**src/rtl/cdb_arbiter_pkg.sv**
```systemverilog
// Shared RV32I types for the common data bus: FU result payload and FU indices.
package rv32i_types;

  localparam int NUM_FU_CDB = 4;

  localparam int FU_ALU = 0;
  localparam int FU_BR  = 1;
  localparam int FU_MUL = 2;
  localparam int FU_LSU = 3;

  typedef struct packed {
    logic [31:0] inst;
    logic [31:0] pc_rdata;
    logic [31:0] pc_wdata;
    logic [31:0] rd_wdata;
  } rvfi_data_t;

  typedef struct packed {
    logic [5:0]  pd_s;
    logic [31:0] pd_v;
    logic [3:0]  rob_num;
    logic        br_en;
    logic        br_taken;
    logic [31:0] br_target;
    rvfi_data_t  rvfi_data;
  } fu_cdb_data_t;

endpackage

```
**src/rtl/cdb_arbiter_rr.sv**
```systemverilog
// Combinational rotating-priority arbiter: first requester at or after ptr wins.
module rr_arbiter #(
  parameter  int N     = 4,
  localparam int PTR_W = (N > 1) ? $clog2(N) : 1
) (
  input  logic [N-1:0]     req,
  input  logic [PTR_W-1:0] ptr,
  output logic [N-1:0]     gnt,
  output logic [PTR_W-1:0] gnt_idx,
  output logic             any_gnt
);

  logic [PTR_W-1:0] idx;

  // Walk the request vector from ptr with wrap-around; the first hit is granted.
  always_comb begin
    gnt     = '0;
    gnt_idx = '0;
    any_gnt = 1'b0;
    idx     = '0;
    for (int unsigned i = 0; i < N; i++) begin
      idx = PTR_W'((32'(ptr) + i) % N);
      if (!any_gnt && req[idx]) begin
        gnt[idx] = 1'b1;
        gnt_idx  = idx;
        any_gnt  = 1'b1;
      end
    end
  end

endmodule

```
**src/rtl/cdb_arbiter.sv**
```systemverilog
// CDB arbiter: grants one finished FU per cycle and registers its result onto the CDB.
module cdb_arbiter
  import rv32i_types::*;
#(
  parameter  int NUM_FU = NUM_FU_CDB,
  localparam int PTR_W  = $clog2(NUM_FU)
) (
  input  logic             clk,
  input  logic             rst,
  input  logic             branch_mispredict,
  input  logic [NUM_FU-1:0] fu_done,
  input  fu_cdb_data_t     fu_data [NUM_FU],
  output logic [NUM_FU-1:0] cdb_ack,
  output logic             cdb_valid,
  output fu_cdb_data_t     cdb_data,
  output logic [PTR_W-1:0] fu_grant_idx
);

  logic [NUM_FU-1:0] gnt;
  logic [PTR_W-1:0]  gnt_idx;
  logic              any_gnt;
  logic              fire;

  logic [PTR_W-1:0]  rr_ptr_q, rr_ptr_d;
  logic              cdb_valid_q, cdb_valid_d;
  fu_cdb_data_t      cdb_data_q, cdb_data_d;
  logic [PTR_W-1:0]  grant_idx_q, grant_idx_d;

  rr_arbiter #(.N(NUM_FU)) u_rr (
    .req     (fu_done),
    .ptr     (rr_ptr_q),
    .gnt     (gnt),
    .gnt_idx (gnt_idx),
    .any_gnt (any_gnt)
  );

  // Suppress the grant during reset/flush; on a grant, capture the winner and rotate priority past it.
  always_comb begin
    fire        = any_gnt && !rst && !branch_mispredict;
    cdb_ack     = fire ? gnt : '0;
    rr_ptr_d    = rr_ptr_q;
    cdb_valid_d = fire;
    cdb_data_d  = cdb_data_q;
    grant_idx_d = grant_idx_q;
    if (fire) begin
      cdb_data_d  = fu_data[gnt_idx];
      grant_idx_d = gnt_idx;
      rr_ptr_d    = (gnt_idx == PTR_W'(NUM_FU - 1)) ? '0 : gnt_idx + PTR_W'(1);
    end
  end

  // Pointer and CDB output registers.
  always_ff @(posedge clk) begin
    if (rst) begin
      rr_ptr_q    <= '0;
      cdb_valid_q <= 1'b0;
      cdb_data_q  <= '0;
      grant_idx_q <= '0;
    end else begin
      rr_ptr_q    <= rr_ptr_d;
      cdb_valid_q <= cdb_valid_d;
      cdb_data_q  <= cdb_data_d;
      grant_idx_q <= grant_idx_d;
    end
  end

  // Registered outputs straight from the flops.
  always_comb begin
    cdb_valid    = cdb_valid_q;
    cdb_data     = cdb_data_q;
    fu_grant_idx = grant_idx_q;
  end

endmodule
```
**config.mk**
```make
export PLATFORM = ihp-sg13g2
export DESIGN_NAME = cdb_arbiter
export DESIGN_NICKNAME = d
export VERILOG_FILES = /design/src/rtl/cdb_arbiter_pkg.sv /design/src/rtl/cdb_arbiter_rr.sv /design/src/rtl/cdb_arbiter.sv
export SDC_FILE = /design/constraint.sdc
export NUM_CORES = 1
export LEC_CHECK = 0
export BUFFER_PORTS_ARGS = -buffer_cell sg13g2_buf_2
export CORE_AREA = 18 18 336 339
export CTS_CLUSTER_SIZE = 8
export DETAILED_ROUTE_END_ITERATION = 10
export DIE_AREA = 0 0 354 357
export HOLD_SLACK_MARGIN = 0.15
export PLACE_DENSITY = 0.48
export SLEW_MARGIN = 20
export SYNTH_ARGS = -nofsm -noshare
export SYNTH_HDL_FRONTEND = slang
export SYNTH_SLANG_ARGS = --single-unit
```
**constraint.sdc**
```tcl
create_clock -name clk -period 1.7 [get_ports clk]
set_input_delay 0.34 -clock clk [delete_from_list [all_inputs] [get_ports clk]]
set_output_delay 0.34 -clock clk [all_outputs]
set_load 0.01 [all_outputs]
```
==> metrics.txt <==
Die Wd 354 um; # nets final 3168; CP max FO 8; cts bufs inserted 32; Avg Cell Area, Syn 25.8 um^2; static leakage 4210 nW; crit start category input pin; Clock Sinks 209; crit path kind input pin to register; cells after synthesis 967; DIE AREA 0.126 mm^2; pwr dens 413 mW/mm^2; worst endpoint required time 1.84 ns; # hold bufs at CTS 0; Inserted Diodes 0; total number of vias 12368; Final setup viols 0; Worst slew margin 88.7%; Hold EP fu_grant_idx[0]; number of synthesis warnings 1; Net Sw Frac 20.3%; CTS HTree Levels 2; Final GP Congestion 0.679; Port Buffers 1033; first-pass GRT wire length 129000 um; Max Clk Rate 600 MHz; fin crit period 1.67 ns; Congestion Overflow GR 0; # IOs 1034; flops & latches, synth 209; total power 15.8 mW; ratio of final minimum period to clock period 98.1%; Tightest Hold Check Type input pin to register; WL/cell 41.1 um; post-route insts no fill 2346; area occupied by multi-input gates 0.0126 mm^2; Crit. End Element register; site row count 84; Die Ht 357 um; Hold Startpoint rst; GR Util All Layers 9.46%; reg2reg path depth 11; Reg2Reg Capture Point cdb_data[66]; sequential share of the synthesized area 41.0%; DRT Wirelength 96300 um; Critical R2R Launch rr_ptr_q[0]; post-synth top area cell dfrbpq_1; Synth area leaders dfrbpq_1 (41%), mux4_1 (31%), a21o_1 (10%); Critical Path, Cell by Cell buf_2, buf_1, a21oi_1, o21ai_1, a22oi_1, buf_8, buf_4, buf_4, buf_8, buf_2, mux4_1, a21o_1; number of fill cells in the layout 6342; antenna violations before repair 1; unrepaired setup endpoints after global routing true; core area 0.101 mm^2; maxcap violations 0; antenna viol nets, final 0; CTS tree built; pins over their fanout limit 0; Comb pwr share 24.8%; largest net degree at the start of global routing 9; HPWL after DPL 84200 um; vias in the first global route 14096; top-area cell type share of the netlist area 41.0%; Fin. Hold Viols 0; Initial Util 24.7%; drt drc 0; Worst Hold Depth 2; CTS root buf buf_16; R2R Setup Slk 0.09 ns; Layout area overhead 53.1%; Max Slew Vio Count 0; Setup Skew 0.0103 ns; clock group share of total power 28.4%; drt first pass iters 4; most frequent cells in the layout buf_2 (1073), tiehi (209), dfrbpq_1 (207); post-synthesis cell type count 26; clock latency on the worst-skew pair 0.26 ns; number of DRC markers in iteration 0 489; crit path max-delay cell type mux4_1; register area 0.0102 mm^2; share of cells above drive strength 1 51.0%; WP data arrival 1.81 ns; status complete, no violations; CP max stage delay 0.18 ns; vias per cell 5.27; cell area after synthesis 0.0250 mm^2; clk slew on worst S/H paths 0.03 ns; clk buf depth 3; P_int 12.6 mW; maximum vdd drop 9.24 mV; most common cell after layout, fill and taps aside buf_2; Tapcells 0; Least-Margin Pin Slew 0.283 ns; Switch Pwr 3.20 mW; Seq pwr share 46.8%; placed insts 2294
==> cells in the mapped netlist (all sizes together) <==
cell / instances
o21ai: 4
tiehi: 1
mux4: 204
a21oi: 7
nand3: 4
dfrbpq: 209
buf: 98
and3: 2
inv: 8
a21o: 204
nor2: 5
a22oi: 3
nand2b: 4
and2: 204
nor4: 2
nand2: 7
or3: 1
==> worst max-delay path, delay by kind of cell <==
kind / cells / cell delay, ns
compound gates: 4 / 0.49
buf+inv: 7 / 0.79
mux: 1 / 0.18
==> power groups by stage <==
| stage | combinational [mW] | sequential [mW] | clock [mW] |
|---|---|---|---|
| after floorplan | 2.25 | 7.49 | 0 |
| after global placement | 3.85 | 7.42 | 0 |
| after detailed placement | 3.85 | 7.44 | 0 |
| after CTS | 3.92 | 7.39 | 4.59 |
| after global routing | 4.16 | 7.42 | 4.78 |
| final | 3.92 | 7.38 | 4.48 |
==> area by class of cell <==
class                   instances  share of cell area (%)
clock inverters                 1                  0.0143
clock buffers                  34                    4.04
repair buffers               1234                    32.1
tie cells                     209                    3.97
inverters                       8                   0.133
multi-input cells             651                    33.0
flip-flops and latches        209                    26.8
==> flip-flops by register name, summed over array words and instances (netlist names) <==
register and flops:
cdb_data 204, fu_grant_idx 2, cdb_valid 1, rr_ptr_q 2
==> repair_timing <==
item	CTS	global route
endpoints found under the setup margin	47	96
setup buffers	10	8
resized for setup	6	13
pin swaps	2	5
==> cell families after synthesis <==
logic type / count (synthesis) / share of synthesized area [%]
DFF: 209 / 41.0
AOI/OAI and AO/OA: 218 / 10.9
and+or+nand+nor: 229 / 8.40
other: 1 / 0.0291
muxes: 204 / 31.1
buffers and inverters: 106 / 8.48
==> how the worst max path moves through the flow <==
| stage | start | end | slack [ns] | cells after the start |
|---|---|---|---|---|
| global placement | fu_done[3] | cdb_data[144] | -0.28 | 9 |
| CTS | rr_ptr_q[0] | cdb_ack[3] | 0.02 | 8 |
| global route | rr_ptr_q[0] | cdb_data[181] | -0.02 | 11 |
| detailed placement | fu_done[1] | cdb_data[141] | -0.28 | 9 |
| floorplan | fu_done[0] | cdb_ack[3] | 0.29 | 8 |
| finish | fu_done[0] | cdb_data[66] | 0.03 | 12 |
==> per-layer routing <==
layer | routed length (um) | track usage (%) | part of all wire (%)
Metal2 | 44100 | 19.6 | 46
Metal3 | 51100 | 18.2 | 53
Metal4 | 1090 | 0.0976 | 1.1
Metal5 | 14 | 0 | 0.015
==> per-stage QoR <==
| stage | instance area, um^2 | util [%] | hold WS, ns | TNS (ns) | setup slack, ns |
|---|---|---|---|---|---|
| global route | 38200 | 37.9 | 0.188 | -0.181 | -0.0244 |
| detailed placement | 36300 | 36.0 | 0.294 | -33.86 | -0.281 |
| global placement | 36300 | 36.0 | 0.287 | -33.65 | -0.281 |
| finish | 38200 | 37.9 | 0.252 | 0 | 0.0322 |
| CTS | 38000 | 37.7 | 0.181 | 0 | 0.0182 |
| floorplan | 26500 | - | 0.293 | 0 | 0.291 |
Power figures use the tool's default switching activity.
